`src/rtl/hex_display_pkg.sv`:
```
// Shared types and segment constants for the multi-digit seven-segment driver.
// Segment patterns are active-low, bit order {g,f,e,d,c,b,a}.
package hex_display_pkg;

   typedef enum logic [1:0] {
      IDLE  = 2'd0,
      SHIFT = 2'd1,
      DONE  = 2'd2
   } state_t;

   localparam logic [6:0] SEG_BLANK = 7'b1111111;
   localparam logic [6:0] SEG_DASH  = 7'b0111111;

   function automatic logic [6:0] hex_to_seg(input logic [3:0] nibble);
      logic [6:0] seg;
      case (nibble)
         4'h0:    seg = 7'b1000000;
         4'h1:    seg = 7'b1111001;
         4'h2:    seg = 7'b0100100;
         4'h3:    seg = 7'b0110000;
         4'h4:    seg = 7'b0011001;
         4'h5:    seg = 7'b0010010;
         4'h6:    seg = 7'b0000010;
         4'h7:    seg = 7'b1111000;
         4'h8:    seg = 7'b0000000;
         4'h9:    seg = 7'b0010000;
         4'hA:    seg = 7'b0001000;
         4'hB:    seg = 7'b0000011;
         4'hC:    seg = 7'b1000110;
         4'hD:    seg = 7'b0100001;
         4'hE:    seg = 7'b0000110;
         default: seg = 7'b0001110;
      endcase
      return seg;
   endfunction

endpackage

```
`src/rtl/hex_display_driver_seg7_decode.sv`:
```
// Combinational nibble to active-low seven-segment pattern.
module seg7_decode
   import hex_display_pkg::*;
(
   input  logic [3:0] nibble,
   output logic [6:0] seg
);

   assign seg = hex_to_seg(nibble);

endmodule

```
`src/rtl/hex_display_driver.sv`:
```
// Latches a value on load and renders it on DIGITS seven-segment displays in hex
// or decimal (double-dabble), with leading-zero blanking, overflow dashes and blink.
module hex_display_driver
   import hex_display_pkg::*;
#(
   parameter int WIDTH     = 32,
   parameter int DIGITS    = 6,
   parameter int BLINK_DIV = 25_000_000
) (
   input  logic                  clk,
   input  logic                  rst_n,
   input  logic                  load,
   input  logic [WIDTH-1:0]      value,
   input  logic                  dec_mode,
   input  logic                  blank_lz,
   input  logic                  blink_en,
   output logic                  busy,
   output logic                  overflow,
   output logic [DIGITS*7-1:0]   segs
);

   localparam int BW    = DIGITS * 4;
   localparam int CNT_W = $clog2(WIDTH + 1);
   localparam int BLK_W = (BLINK_DIV > 1) ? $clog2(BLINK_DIV) : 1;

   // Handshake: load is taken only in a cycle where busy=0; busy stays high until
   // the edge that publishes segs/overflow, and a load the very next cycle is taken.
   state_t              state;
   logic [WIDTH-1:0]    bin;
   logic [BW-1:0]       bcd;
   logic [BW-1:0]       bcd_adj;
   logic [BW-1:0]       value_ext;
   logic [CNT_W-1:0]    shift_cnt;
   logic                blz_r;
   logic                ovf_r;
   logic                hex_ovf;
   logic                leading;
   logic [DIGITS*7-1:0] seg_dec;
   logic [DIGITS*7-1:0] seg_next;
   logic [DIGITS*7-1:0] seg_reg;
   logic [BLK_W-1:0]    blink_cnt;
   logic                blink_on;

   generate
      if (WIDTH > BW) begin : g_wide
         assign value_ext = value[BW-1:0];
         assign hex_ovf   = |value[WIDTH-1:BW];
      end else begin : g_narrow
         assign value_ext = BW'(value);
         assign hex_ovf   = 1'b0;
      end
   endgenerate

   always_comb begin
      bcd_adj = bcd;
      for (int i = 0; i < DIGITS; i++) begin
         if (bcd[4*i +: 4] >= 4'd5) bcd_adj[4*i +: 4] = bcd[4*i +: 4] + 4'd3;
      end
   end

   // The bcd register doubles as the hex digit store, so one decoder bank serves both modes.
   for (genvar g = 0; g < DIGITS; g++) begin : g_dec
      seg7_decode u_dec (
         .nibble (bcd[4*g +: 4]),
         .seg    (seg_dec[7*g +: 7])
      );
   end

   always_comb begin
      leading  = 1'b1;
      seg_next = seg_dec;
      for (int i = DIGITS - 1; i >= 0; i--) begin
         if (bcd[4*i +: 4] != 4'd0) leading = 1'b0;
         if (ovf_r)                              seg_next[7*i +: 7] = SEG_DASH;
         else if (blz_r && leading && (i != 0))  seg_next[7*i +: 7] = SEG_BLANK;
      end
   end

   always_ff @(posedge clk or negedge rst_n) begin
      if (!rst_n) begin
         state     <= IDLE;
         bin       <= '0;
         bcd       <= '0;
         shift_cnt <= '0;
         blz_r     <= 1'b0;
         ovf_r     <= 1'b0;
         busy      <= 1'b0;
         overflow  <= 1'b0;
         seg_reg   <= {DIGITS{SEG_BLANK}};
      end else begin
         case (state)
            IDLE: begin
               if (load) begin
                  blz_r     <= blank_lz;
                  shift_cnt <= '0;
                  busy      <= 1'b1;
                  if (dec_mode) begin
                     bin   <= value;
                     bcd   <= '0;
                     ovf_r <= 1'b0;
                     state <= SHIFT;
                  end else begin
                     bcd   <= value_ext;
                     ovf_r <= hex_ovf;
                     state <= DONE;
                  end
               end
            end
            SHIFT: begin
               ovf_r       <= ovf_r | bcd_adj[BW-1];
               {bcd, bin}  <= {bcd_adj[BW-2:0], bin, 1'b0};
               shift_cnt   <= shift_cnt + 1'b1;
               if (shift_cnt == CNT_W'(WIDTH - 1)) state <= DONE;
            end
            DONE: begin
               seg_reg  <= seg_next;
               overflow <= ovf_r;
               busy     <= 1'b0;
               state    <= IDLE;
            end
            default: state <= IDLE;
         endcase
      end
   end

   always_ff @(posedge clk or negedge rst_n) begin
      if (!rst_n) begin
         blink_cnt <= '0;
         blink_on  <= 1'b1;
      end else if (blink_cnt == BLK_W'(BLINK_DIV - 1)) begin
         blink_cnt <= '0;
         blink_on  <= ~blink_on;
      end else begin
         blink_cnt <= blink_cnt + 1'b1;
      end
   end

   // Blink gating sits after the register so blink_en acts in the same cycle.
   assign segs = (blink_en && !blink_on) ? {DIGITS{SEG_BLANK}} : seg_reg;

endmodule

```
`config.mk`:
```
export PLATFORM = asap7
export DESIGN_NAME = hex_display_driver
export DESIGN_NICKNAME = d
export VERILOG_FILES = /design/src/rtl/hex_display_pkg.sv /design/src/rtl/hex_display_driver_seg7_decode.sv /design/src/rtl/hex_display_driver.sv
export SDC_FILE = /design/constraint.sdc
export NUM_CORES = 1
export LEC_CHECK = 0
export BUFFER_PORTS_ARGS = -buffer_cell BUFx2_ASAP7_75t_R
export CORE_MARGIN = 0.5
export CORE_UTILIZATION = 40
export CORNER = WC
export CTS_CLUSTER_DIAMETER = 20
export DETAILED_ROUTE_END_ITERATION = 10
export PLACE_DENSITY_LB_ADDON = 0.3
export SYNTH_ARGS = -nofsm -noshare
export SYNTH_HDL_FRONTEND = slang
export SYNTH_SLANG_ARGS = --single-unit
```
`constraint.sdc`:
```
# times in ps, capacitances in fF
create_clock -name clk -period 740 [get_ports clk]
set_input_delay 37 -clock clk [delete_from_list [all_inputs] [get_ports clk]]
set_output_delay 37 -clock clk [all_outputs]
set_load 0.5 [all_outputs]
```
# Yosys cells after proc, flatten, opt, wreduce, memory -nomap -nowiden
# Memory sizes are Yosys's and may differ from the RTL's.
# Index checks and enable logic that the tools add are counted.
# Widths: inputs -> output; s select.
# classes
add_sub_neg	8
magnitude_cmp	6
n_eq_ne	7
muxes	41
bitwise	2
n_reduce_logical	21
# op_table
operator	count
$mux 7	11
$mux 32	2
$pmux 32 s2	1
$mux 24	2
$pmux 24 s2	1
$mux 42	1
$add 25x1->25 const B	1
$eq 25x25->1 const B	1
$mux 25	1
$add 4x2->4 const B	6
$ge 4x3->1 const B	6
$mux 4	6
$reduce_bool 4->1	5
$pmux 6 s2	1
$mux 1	8
$reduce_and 2->1	4
$reduce_or 8->1	1
$add 6x1->6 const B	1
$eq 6x5->1 const B	1
$logic_and 1x1->1	6
$mux 2	3
$mux 6	1
$ne 2x2->1 const B	3
$pmux 1 s2	2
other kinds (9)	10
# totals
regBits	136
rom_bits	672
input_bits	38
output_inout_bits	44
wordCells	102
mem_count	6
# memory_table
memory	depth	word_bits	read_ports	rd_ports_with_merged_regs	write_ports	line_no	rtl
(no name shown)	16	7	1	0	0	hex_display_pkg.sv:16	case (nibble)
(no name shown)	16	7	1	0	0	hex_display_pkg.sv:16	
(no name shown)	16	7	1	0	0	hex_display_pkg.sv:16	
(no name shown)	16	7	1	0	0	hex_display_pkg.sv:16	
(no name shown)	16	7	1	0	0	hex_display_pkg.sv:16	
(no name shown)	16	7	1	0	0	hex_display_pkg.sv:16	

# Longest topological paths before layout
# Gate-level depths: netlist of the first run.
# logic_depth
depth_word	9
mapped_depth	7
depth_no_buf	4

# Hierarchy
# Synthesis of the first run repeated with hierarchy kept, for this count alone.
# unflattened
hier_cells	1030
area_unflattened_um2	134.355
# by_module_without_submodules
mod	instances	cells_each	area_each_um2
hex_display_driver	1	829	114.059
seg7_decode (g_dec[0].u_dec ...)	3	36	3.762
seg7_decode (g_dec[1].u_dec ...)	3	31	3.003

# Worst setup path before layout of the first run
# Ideal clock, no wire load.
# synth_path
path_kind	register -> register
start	reg blink_cnt[0]
end	reg blink_on
setup_time_ps	34.3
arrival_ps	431.7
required_ps	705.7
path_slack_ps	273.9
stages_incl_launch_ff	6
period_less_slack_ps	466.1
path_cell_list	DFFASRHQNx1 -> OR5x2 -> OR3x1 -> OR4x1 -> BUFx2 -> XOR2x2
# synth_via
elab_chain_len	1
# synth_lines
element	line_no	rtl
start: declaration	hex_display_driver.sv:41	logic [BLK_W-1:0] blink_cnt;
start signal: assignment	hex_display_driver.sv:134	blink_cnt <= blink_cnt + 1'b1;
$eq 25x25->1	hex_display_driver.sv:130	end else if (blink_cnt == BLK_W'(BLINK_DIV - 1)) begin
end signal: assignment	hex_display_driver.sv:132	blink_on <= ~blink_on;
end: declaration	hex_display_driver.sv:42	logic blink_on;
# No other way between the ends.
# A chain may end at the register's enable or synchronous reset.

# Worst setup path after layout of the first run
# layout_path
start	reg state[1]
end	reg seg_reg[11]
# layout_via
elab_chain_len	1
# layout_lines
element	line_no	rtl
start: declaration	hex_display_driver.sv:28	state_t state;
start signal: assignment	hex_display_driver.sv:81	state <= IDLE;
start signal: assignment	hex_display_driver.sv:101	state <= SHIFT;
start signal: assignment	hex_display_driver.sv:105	state <= DONE;
$eq 2x2->1	hex_display_driver.sv:91	case (state)
end signal: assignment	hex_display_driver.sv:89	seg_reg <= {DIGITS{SEG_BLANK}};
end signal: assignment	hex_display_driver.sv:116	seg_reg <= seg_next;
end: declaration	hex_display_driver.sv:40	logic [DIGITS*7-1:0] seg_reg;
# No other way between the ends.

==> results of run 1 <==
==> metrics by stage <==
stage	cells	hold WS, ps	power [mW]	utilization
6_report	1347	10.60	1.060	0.4765
5_1_grt	1347	3.872	1.103	0.4765
2_1_floorplan	1089	-5.842	0.8268	-
3_5_place_dp	1235	74.32	0.8839	0.4400
4_1_cts	1330	0.2157	1.059	0.4726
3_3_place_gp	1235	75.64	0.8805	0.4400
==> final timing paths <==
| kind | startpoint | cells after the start | endpoint |
|---|---|---|---|
| min reg2reg | seg_reg[21] | 1 | seg_reg[21] |
| min in group asynchronous | rst_n | 5 | blink_cnt[2] |
| max | state[1] | 5 | seg_reg[11] |
| max reg2reg | state[1] | 5 | seg_reg[11] |
| max in group asynchronous | rst_n | 5 | seg_reg[3] |
| min | load | 4 | busy |
==> per-layer routing <==
metal	wire [µm]	global-route usage	up-vias	share of wire
M7	0	0	-	0
M6	0	0	0	0
M5	39	0.01651	0	0.015
M4	253	0.02202	55	0.094
M3	1280	0.1677	553	0.48
M2	1116	0.2326	5503	0.42
M1	-	-	3708	-
==> area by class of cell <==
| type | count | area [µm²] |
|---|---|---|
| tap | 132 | 3.849 |
| inverter | 80 | 3.514 |
| tie | 136 | 5.949 |
| sequential | 136 | 51.55 |
| clock inverter | 15 | 2.333 |
| multi-input combinational | 656 | 68.53 |
| fill | 1624 | 167.3 |
| clock buffer | 17 | 3.368 |
| timing repair buffer | 175 | 13.12 |
==> timing repair <==
action	in CTS	in global routing
setup buffers	0	0
endpoints found under the hold margin	114	24
hold buffers	63	17
==> layout by cell type, fill, tap and decap left out, types with 3 or more instances in the layout <==
master / n
OAI21x1_ASAP7_75t_R: 12
AO31x2_ASAP7_75t_R: 5
AO22x1_ASAP7_75t_R: 7
OA21x2_ASAP7_75t_R: 76
OA31x2_ASAP7_75t_R: 9
INVx1_ASAP7_75t_R: 79
MAJx2_ASAP7_75t_R: 6
OA211x2_ASAP7_75t_R: 32
AO21x1_ASAP7_75t_R: 115
AND4x1_ASAP7_75t_R: 7
OR5x1_ASAP7_75t_R: 10
XNOR2x2_ASAP7_75t_R: 15
AND3x1_ASAP7_75t_R: 64
XOR2x2_ASAP7_75t_R: 10
BUFx2_ASAP7_75t_R: 168
INVx5_ASAP7_75t_R: 4
OR4x2_ASAP7_75t_R: 3
AO32x1_ASAP7_75t_R: 7
DFFASRHQNx1_ASAP7_75t_R: 136
AOI21x1_ASAP7_75t_R: 13
OR4x1_ASAP7_75t_R: 18
TIEHIx1_ASAP7_75t_R: 136
NAND2x1_ASAP7_75t_R: 99
BUFx10_ASAP7_75t_R: 16
INVx6_ASAP7_75t_R: 7
AND2x2_ASAP7_75t_R: 22
OR2x2_ASAP7_75t_R: 20
AOI22x1_ASAP7_75t_R: 43
NOR2x1_ASAP7_75t_R: 24
OR3x1_ASAP7_75t_R: 29
==> power by group <==
part | leakage [nW] | internal, mW | switching (mW)
sequential | 335 | 0.256 | 0.0989
clock | 99.5 | 0.0864 | 0.0832
combinational | 1010 | 0.294 | 0.240
total | 1440 | 0.636 | 0.422
==> worst max-delay path, delay by kind of cell (launching register included) <==
family / cells / cell delay (ps)
AOI/OAI and AO/OA: 2 / 91
buffers and inverters: 2 / 176
DFF: 1 / 143
and+or+nand+nor: 1 / 104
==> logic make-up (layout without fill, tap and decap cells) <==
logic type,count (synthesis),in the layout
AND/OR/NAND/NOR,299,299
buffers and inverters,161,287
XOR/XNOR,25,25
other,1,136
adder cells (fa/ha/maj),6,6
AO/OA/AOI/OAI,326,326
flip-flops,136,136
==> results.md, run 1 <==
* Fraction of final layout cells sized beyond drive strength 1 at 0.3391
* Final hold violation count at 0
* Number of pins exceeding their max-slew limit in the final report at 0
* Area inside the core boundary at 319.5 µm²
* Critical Path RT at between 800 and 900 ps
* Starting utilization of the core area at 0.4059
* Pin count of the biggest net entering global routing at 74
* Total power density per cell area at 6961 nW/µm²
* TritonCTS clock tree: done
* Clock latency at the later pin of the worst-skew pair at 130 ps
* Compound-cell area share of the yosys netlist at 0.2831
* Crit path max-delay cell type: DFFASRHQNx1_ASAP7_75t_R
* Peak supply drop at about 0.0019 V
* Die boundary width at ~19 µm
* Clock Path Buffers at 2
* CP arrival at 648 ps
* IO Port Bufs at 81
* Number of standard cells after synthesis at between 900 and 1000
* Number of clock sinks at 136
* Normalized max-slew margin at 0.2054
* Die Y at about 19 µm
* Count of state elements after synthesis at 136
* Cells traversed along the worst timing path: INVx1 > AND3x1 > BUFx2 > OA31x2 > AOI22x1
* Clock period minus worst slack at 535.3 ps
* Total half-perimeter wirelength after legalization and detailed placement at roughly 1.8 mm
* Cell types with the highest counts after synthesis: DFFASRHQNx1_ASAP7_75t_R (136), AO21x1_ASAP7_75t_R (115), NAND2x1_ASAP7_75t_R (99)
* Leading area contributor after synthesis: DFFASRHQNx1_ASAP7_75t_R
* Ports at slightly above 80
* Relative area change from synthesis to final layout at 17.37%
* Tcrit/Tclk final at 0.7234
* Total Neg Setup Slack at 0 ps
* Cell Area, Placed at about 140 µm²
* Number of flip-flops under the largest register name at 42
* Post-synthesis average cell area at 0.1359 µm²
* Worst-case setup margin in the final layout at 204.7 ps
* Antenna cell count at 0
* Detailed-route via count at roughly 10000
* Fraction of synthesis flops using an asynchronous set or reset pin at 1.000
* Max cap viols at 0
* Number of iterations in the first detailed-routing pass at 4
* Total Die Area at 361.2 µm²
* Clock tree root buffer cell: BUFx4_ASAP7_75t_R
* Adder and majority gate portion of the synthesized area at 0.006071
* Setup repair after global routing missed its margin: false
* Gr ovfl total at 0
* YS warnings at 1
* Count leader, synth: DFFASRHQNx1_ASAP7_75t_R
* Routability congestion estimate at approximately 0.55
* Net count of the finished layout at 1240
* Routed WL at between 2 and 3 mm
* Final routed wire length divided by cell count at 1.996 µm
* Stage delay of the slowest cell on the critical path at around 140 ps
* Critical Path Fanout Max at 13
* Global-route usage over all layers at 0.08920
* Crit start category: flip-flop
* Setup violations, final at 0
* Clock slew seen by the registers of the worst setup and hold paths at roughly 25 ps
* Non-Filler Cell Area, Final at around 150 µm²
* Simple-gate share of the synthesized area at 0.2083
* H-Tree Level Count at 4
* Detailed-route vias per instance at 7.290
* Worst min-delay path category: in -> reg
* Worst setup slack after placement at slightly above 200 ps
* Result of the run: completed
* Category of the most critical setup path: reg -> reg
* Number of placement rows at 66
* Setup crit end kind: flip-flop
* Actual transition at the worst max-transition pin at 254.3 ps
* Most area-consuming cells after synthesis: DFFASRHQNx1_ASAP7_75t_R (40%), AO21x1_ASAP7_75t_R (7.8%), NAND2x1_ASAP7_75t_R (6.7%)
* Wire length of the first global-routing pass at approximately 4.2 mm
* Area share of xor/xnor cells in the synthesized design at 0.03092
* Number of unique standard cell types used by synthesis at 36
* TritonCTS Buffers at 17
* Dominant register cell in the synthesized netlist: DFFASRHQNx1_ASAP7_75t_R
* Residual DRC count at 0
* Peak clock frequency supported by timing at 1868 MHz
* Sequential cell area fraction in the yosys report at 0.3975
* Fin Clk Skew at 11.09 ps
* Combinational family with the most area after synthesis: compound AO/OA/AOI/OAI gates
* Initial detailed-routing violation count at approximately 230
* Top cell type's share of synthesized area at 0.3975
* Static power due to leakage at ~1400 nW
* Antenna-violating nets left at 0
* Cell Area, Synth at roughly 130 µm²
* Reg-to-reg slack, setup at 205 ps
* Via count of the first global-routing pass at around 8500
Note: power is estimated with default switching activity, not from simulation.
==> run 2, diff against run 1 <==
- ABC_AREA: not set -> 1
- clock period: 740 -> 450 ps (I/O delays scaled with it)
==> results.md, run 2 <==
* Category of the most critical setup path: reg -> reg (unchanged)
* Antenna cell count at 0 (unchanged)
* Gr ovfl total at 0 (unchanged)
* Clock tree root buffer cell: BUFx4_ASAP7_75t_R (unchanged)
* Number of non-filler instances in the completed layout at 1472 (was 1347)
* Starting utilization of the core area at 0.4052 (was 0.4059)
* Crit start category: flip-flop (unchanged)
* Relative area change from synthesis to final layout at 18.48% (was 17.37%)
* H-Tree Level Count at 4 (unchanged)
* Number of instances in the placed design at 1359 (was 1235)
* Via count of the first global-routing pass at 8785 (was 8532)
* Setup violations, final at 0 (unchanged)
* Final routed wire length divided by cell count at 1.802 µm (was 1.996 µm)
* Global-route usage over all layers at 0.09054 (was 0.08920)
* Clock Path Buffers at 2 (unchanged)
* Max cap viols at 0 (unchanged)
* Clock latency at the later pin of the worst-skew pair at 127 ps (was 130 ps)
* Cell Area, Placed at 146.9 µm² (was 140.6 µm²)
* Count leader, synth: AO21x1_ASAP7_75t_R (was DFFASRHQNx1_ASAP7_75t_R)
* Final cell utilization of the core at 0.4801 (was 0.4765)
* Post-synthesis average cell area at 0.1290 µm² (was 0.1359 µm²)
* TritonCTS Buffers at 17 (unchanged)
* Critical Path RT at 566 ps (was 853 ps)
* Number of pins exceeding their max-slew limit in the final report at 0 (unchanged)
* Net count of the finished layout at 1363 (was 1240)
* Static power due to leakage at 1644 nW (was 1441 nW)
* Number of placement rows at 67 (was 66)
* YS warnings at 1 (unchanged)
* Most frequent cells in the layout: BUFx2_ASAP7_75t_R (188), AO21x1_ASAP7_75t_R (166), NOR2x1_ASAP7_75t_R (138) (was BUFx2_ASAP7_75t_R (168), DFFASRHQNx1_ASAP7_75t_R (136), TIEHIx1_ASAP7_75t_R (136))
* Peak clock frequency supported by timing at 2381 MHz (was 1868 MHz)
* Initial detailed-routing violation count at 289 (was 226)
* Fin Clk Skew at 8.607 ps (was 11.09 ps)
* Relative contribution of combinational cells to total power at 0.420 (was 0.505)
* Worst setup slack after placement at 37.13 ps (was 205.6 ps)
* Actual transition at the worst max-transition pin at 219.2 ps (was 254.3 ps)
* Setup repair after global routing missed its margin: false (unchanged)
* Die boundary width at 19.26 µm (was 19.01 µm)
* Clock slew seen by the registers of the worst setup and hold paths at 24 ps (was 25 ps)
* Total Die Area at 371.0 µm² (was 361.2 µm²)
* Ports at 82 (unchanged)
* Leading area contributor after synthesis: DFFASRHQNx1_ASAP7_75t_R (unchanged)
* Pin count of the biggest net entering global routing at 55 (was 74)
* Total power density per cell area at 6098 nW/µm² (was 6961 nW/µm²)
* Antenna-violating nets left at 0 (unchanged)
* Switching power as a share of total power at 0.4091 (was 0.3980)
* Post-CTS setup buffer count at 0 (unchanged)
* IO Port Bufs at 81 (unchanged)
* Dominant register cell in the synthesized netlist: DFFASRHQNx1_ASAP7_75t_R (unchanged)
* Tcrit/Tclk final at 0.9333 (was 0.7234)
* Number of clock sinks at 136 (unchanged)
* Worst-case setup margin in the final layout at 30.00 ps (was 204.7 ps)
* Peak supply drop at 0.003117 V (was 0.001934 V)
* Fill cells at 1746 (was 1624)
* Residual DRC count at 0 (unchanged)
* Worst hold slack across all endpoints at 6.407 ps (was 10.60 ps)
* Area share of xor/xnor cells in the synthesized design at 0.01803 (was 0.03092)
* Simple-gate share of the synthesized area at 0.2595 (was 0.2083)
* Clock period minus worst slack at 420.0 ps (was 535.3 ps)
* Detailed-route via count at 9804 (was 9819)
* Result of the run: completed (unchanged)
* Wire length of the first global-routing pass at 4.336 mm (was 4.228 mm)
* Compound-cell area share of the yosys netlist at 0.2455 (was 0.2831)
* Routability congestion estimate at 0.5573 (was 0.5506)
* Number of flip-flops under the largest register name at 42 (unchanged)
* Cell-internal power at 0.5679 mW (was 0.6364 mW)
* Die Y at 19.26 µm (was 19.01 µm)
* TritonCTS clock tree: done (unchanged)
* Most area-consuming cells after synthesis: DFFASRHQNx1_ASAP7_75t_R (39%), AO21x1_ASAP7_75t_R (11%), NOR2x1_ASAP7_75t_R (9.0%) (was DFFASRHQNx1_ASAP7_75t_R (40%), AO21x1_ASAP7_75t_R (7.8%), NAND2x1_ASAP7_75t_R (6.7%))
* Number of standard cells after synthesis at 1034 (was 954)
* Net switching component of the power at 0.3944 mW (was 0.4218 mW)
* Adder and majority gate portion of the synthesized area at 0 (was 0.006071)
* Total Neg Setup Slack at 0 ps (unchanged)
* Most common library cell in the layout ignoring fill and taps: BUFx2_ASAP7_75t_R (unchanged)
* Cell types with the highest counts after synthesis: AO21x1_ASAP7_75t_R (167), NOR2x1_ASAP7_75t_R (138), DFFASRHQNx1_ASAP7_75t_R (136) (was DFFASRHQNx1_ASAP7_75t_R (136), AO21x1_ASAP7_75t_R (115), NAND2x1_ASAP7_75t_R (99))
* Fraction of final layout cells sized beyond drive strength 1 at 0.2668 (was 0.3391)
* CP arrival at 536 ps (was 648 ps)
* Worst min-delay path category: in -> reg (unchanged)
* Count of state elements after synthesis at 136 (unchanged)
* Setup crit end kind: flip-flop (unchanged)
* Total half-perimeter wirelength after legalization and detailed placement at 1.959 mm (was 1.775 mm)
* Cell Area, Synth at 133.4 µm² (was 129.7 µm²)
* Top cell type's share of synthesized area at 0.3864 (was 0.3975)
* Non-Filler Cell Area, Final at 158.1 µm² (was 152.2 µm²)
* Fraction of synthesis flops using an asynchronous set or reset pin at 1.000 (unchanged)
* Number of unique standard cell types used by synthesis at 39 (was 36)
* Detailed-route vias per instance at 6.660 (was 7.290)
* Sequential cell area fraction in the yosys report at 0.3864 (was 0.3975)
* Routed WL at 2.652 mm (was 2.689 mm)
* Combinational family with the most area after synthesis: simple AND/OR/NAND/NOR gates (was compound AO/OA/AOI/OAI gates)
* Clk pwr share at 0.289 (was 0.160)
* Number of iterations in the first detailed-routing pass at 4 (unchanged)
* Normalized max-slew margin at 0.3150 (was 0.2054)
* Area inside the core boundary at 329.2 µm² (was 319.5 µm²)
* Reg power frac at 0.292 (was 0.335)
* Overall Power at 0.9639 mW (was 1.060 mW)
* Final hold violation count at 0 (unchanged)
* Critical Path Fanout Max at 54 (was 13)
-- run 2: path summary, 6_finish.rpt --
path                        startpoint           to  slack, ps  cells after the start
max in group asynchronous        rst_n  seg_reg[14]        244                      7
max reg2reg                   state[0]      bin[14]         30                      7
min in group asynchronous        rst_n      bin[17]         18                      6
max                           state[0]      bin[14]         30                      7
min reg2reg                seg_reg[21]  seg_reg[21]         83                      1
min                          value[30]      bin[30]          6                      6
-- run 2: final cells by class --
| class | count | area, µm² | share of cell area |
|---|---|---|---|
| inverter | 135 | 6.022 | 0.03810 |
| tie | 136 | 5.949 | 0.03763 |
| clock buffer | 23 | 4.345 | 0.02749 |
| clock inverter | 9 | 0.7727 | 0.004889 |
| timing repair buffer | 203 | 15.73 | 0.09953 |
| sequential | 136 | 51.55 | 0.3262 |
| multi-input combinational | 696 | 69.78 | 0.4415 |
| tap | 134 | 3.907 | 0.02472 |
-- run 2: kinds of logic (layout without fill, tap and decap cells) --
family / after synthesis / after routing
xor gates and xnor gates: 15 / 15
and+or+nand+nor: 369 / 369
other: 1 / 136
buffers and inverters: 201 / 370
DFF: 136 / 136
AOI/OAI and AO/OA: 312 / 312
-- run 2: critical path: stages (launching register included) --
cell and delay (ps):
DFFASRHQNx1_ASAP7_75t_R 116, INVx2_ASAP7_75t_R 36, NAND2x2_ASAP7_75t_R 28, BUFx6f_ASAP7_75t_R 73
BUFx6f_ASAP7_75t_R 60, NOR2x1_ASAP7_75t_R 20, AO21x1_ASAP7_75t_R 35, AO21x1_ASAP7_75t_R 32
-- run 2: power groups by stage --
stage / Clock, mW / Sequential (mW) / Combinational, mW
floorplan: 0 / 0.253 / 0.386
global placement: 0 / 0.285 / 0.391
detailed placement: 0 / 0.286 / 0.392
CTS: 0.282 / 0.281 / 0.403
global route: 0.292 / 0.284 / 0.426
finish: 0.278 / 0.281 / 0.404
-- run 2: metal layers --
metal	part of all wire	wire length [µm]	vias to the layer above	GRT usage
M7	0	0	-	0
M6	0	0	0	0
M5	0.016	42	0	0.01989
M4	0.071	188	54	0.01986
M3	0.47	1251	448	0.1680
M2	0.44	1169	5453	0.2381
M1	-	-	3849	-
-- run 2: what timing repair did --
item	4_1_cts	5_1_grt
setup endpoints to repair	0	31
hold buffers	80	1
hold endpoints to repair	123	1
==> run 3, diff against run 2 <==
- CTS_BUF_LIST: not set -> BUFx4_ASAP7_75t_R
==> results.md, run 3 (synthesis results as in run 2) <==
* Final routed wire length divided by cell count at 1.800 µm (was 1.802 µm)
* Clock slew seen by the registers of the worst setup and hold paths at 39 ps (was 24 ps)
* Detailed-route via count at 9889 (was 9804)
* Setup violations, final at 0 (unchanged)
* Stage delay of the slowest cell on the critical path at 121 ps (was 116 ps)
* Endpoint of the most critical register-to-register path: bin[28] (was bin[14])
* Number of non-filler instances in the completed layout at 1468 (was 1472)
* Category of the most critical setup path: reg -> reg (unchanged)
* Die Y at 19.26 µm (unchanged)
* Antenna-violating nets left at 0 (unchanged)
* Cell depth of the worst flop-to-flop path at 7 (unchanged)
* Die boundary width at 19.26 µm (unchanged)
* Normalized max-slew margin at 0.3131 (was 0.3150)
* Residual DRC count at 0 (unchanged)
* H-Tree Level Count at 4 (unchanged)
* TritonCTS Buffers at 17 (unchanged)
* Number of placement rows at 67 (unchanged)
* Total half-perimeter wirelength after legalization and detailed placement at 1.959 mm (unchanged)
* Cells traversed along the worst timing path: INVx2 > NAND2x2 > BUFx6f > BUFx6f > NOR2x1 > AO21x1 > AO21x1 (unchanged)
* TritonCTS clock tree: done (unchanged)
* Critical Path Fanout Max at 54 (unchanged)
* Crit path max-delay cell type: DFFASRHQNx1_ASAP7_75t_R (unchanged)
* Detailed-route vias per instance at 6.736 (was 6.660)
* Cell Area, Placed at 146.9 µm² (unchanged)
* Worst-case setup margin in the final layout at 29.89 ps (was 30.00 ps)
* IO Port Bufs at 81 (unchanged)
* Max cap viols at 0 (unchanged)
* Initial detailed-routing violation count at 283 (was 289)
* Routed WL at 2.643 mm (was 2.652 mm)
* Setup crit end kind: flip-flop (unchanged)
* Final hold violation count at 0 (unchanged)
* Number of iterations in the first detailed-routing pass at 3 (was 4)
* Worst min-delay path category: in -> reg (unchanged)
* Critical Path RT at 556 ps (was 566 ps)
* Pin count of the biggest net entering global routing at 55 (unchanged)
* Overall Power at 0.8579 mW (was 0.9639 mW)
* Via count of the first global-routing pass at 8708 (was 8785)
* Fraction of final layout cells sized beyond drive strength 1 at 0.2646 (was 0.2668)
* Routability congestion estimate at 0.5573 (unchanged)
* Number of pins exceeding their max-slew limit in the final report at 0 (unchanged)
* Worst setup path endpoint: bin[28] (was bin[14])
* Crit start category: flip-flop (unchanged)
* Final cell utilization of the core at 0.4725 (was 0.4801)
* Reg-to-reg slack, setup at 30 ps (about the same)
* Ports at 82 (unchanged)
* Non-Filler Cell Area, Final at 155.6 µm² (was 158.1 µm²)
* Global-route usage over all layers at 0.08980 (was 0.09054)
* Number of flip-flops under the largest register name at 42 (unchanged)
* Total Die Area at 371.0 µm² (unchanged)
* Peak clock frequency supported by timing at 2380 MHz (was 2381 MHz)
* CP arrival at 527 ps (was 536 ps)
* Source of the worst hold timing path: load (was value[30])
* Reg2reg start: state[0] (unchanged)
* Area inside the core boundary at 329.2 µm² (unchanged)
* Tcrit/Tclk final at 0.9336 (was 0.9333)
* Net count of the finished layout at 1359 (was 1363)
* Starting utilization of the core area at 0.4052 (unchanged)
* Setup repair after global routing missed its margin: false (unchanged)
* Total power density per cell area at 5515 nW/µm² (was 6098 nW/µm²)
* Actual transition at the worst max-transition pin at 219.8 ps (was 219.2 ps)
* Gr ovfl total at 0 (unchanged)
* Result of the run: completed (unchanged)
* Most frequent cells in the layout: BUFx2_ASAP7_75t_R (183), AO21x1_ASAP7_75t_R (166), NOR2x1_ASAP7_75t_R (138) (was BUFx2_ASAP7_75t_R (188), AO21x1_ASAP7_75t_R (166), NOR2x1_ASAP7_75t_R (138))
* Antenna cell count at 0 (unchanged)
* Beginning of the critical path: state[0] (unchanged)
* Wire length of the first global-routing pass at 4.306 mm (was 4.336 mm)
* Total Neg Setup Slack at 0 ps (unchanged)
* Number of instances in the placed design at 1359 (unchanged)
* Worst hold slack across all endpoints at 9.421 ps (was 6.407 ps)
* Clock latency at the later pin of the worst-skew pair at 115 ps (was 127 ps)
* Worst setup slack after placement at 37.13 ps (unchanged)
* Clock tree root buffer cell: BUFx4_ASAP7_75t_R (unchanged)
* Most common library cell in the layout ignoring fill and taps: BUFx2_ASAP7_75t_R (unchanged)
* Clock period minus worst slack at 420.1 ps (was 420.0 ps)
* Clock Path Buffers at 2 (unchanged)
* Peak supply drop at 0.002386 V (was 0.003117 V)
* Relative area change from synthesis to final layout at 16.60% (was 18.48%)
* Static power due to leakage at 1586 nW (was 1644 nW)
* Number of clock sinks at 136 (unchanged)
* Fin Clk Skew at 10.47 ps (was 8.607 ps)
-- run 3: cell types whose count changed in the layout (fill, tap and decap cells not counted) --
cell / previous run / this run
BUFx10_ASAP7_75t_R: 17 / 0
INVx2_ASAP7_75t_R: 6 / 11
BUFx4_ASAP7_75t_R: 1 / 18
BUFx2_ASAP7_75t_R: 188 / 183
BUFx8_ASAP7_75t_R: 5 / 1
-- run 3: how the worst min path moves through the flow --
stage,end,cells after the start,slack (ps)
2_1_floorplan,blink_on,0,-20
3_3_place_gp,bcd[21],1,48
3_5_place_dp,bin[20],1,46
4_1_cts,bcd[14],5,0.7
5_1_grt,state[0],5,2
6_report,state[0],5,9
-- run 3: final cells by class --
class,count,area [µm²]
fill,1768,173.6
multi-input combinational,696,69.78
sequential,136,51.55
timing repair buffer,199,15.44
inverter,135,6.022
tie,136,5.949
tap,134,3.907
clock buffer,18,1.837
clock inverter,14,1.064
-- run 3: repair_timing --
| item | 4_1_cts | 5_1_grt |
|---|---|---|
| endpoints found under the setup margin | 0 | 26 |
| hold endpoints to repair | 114 | 19 |
| setup buffers | 0 | 0 |
| hold buffers | 76 | 1 |
-- run 3: metal layers --
| metal | wire [µm] | track usage |
|---|---|---|
| M5 | 43 | 0.01956 |
| M7 | 0 | 0 |
| M6 | 0 | 0 |
| M3 | 1245 | 0.1655 |
| M2 | 1167 | 0.2376 |
| M4 | 186 | 0.01965 |
-- run 3: report_power, final --
| group | total (mW) | switching, mW | internal [mW] |
|---|---|---|---|
| Sequential | 0.280 | 0.0464 | 0.233 |
| Combinational | 0.404 | 0.232 | 0.171 |
| Clock | 0.174 | 0.108 | 0.0660 |
-- run 3: worst max-delay path, delay by kind of cell (launching register included) --
kind	cells	cell delay, ps
DFF	1	121
and+or+nand+nor	2	46
AOI/OAI and AO/OA	2	66
buffers and inverters	3	169
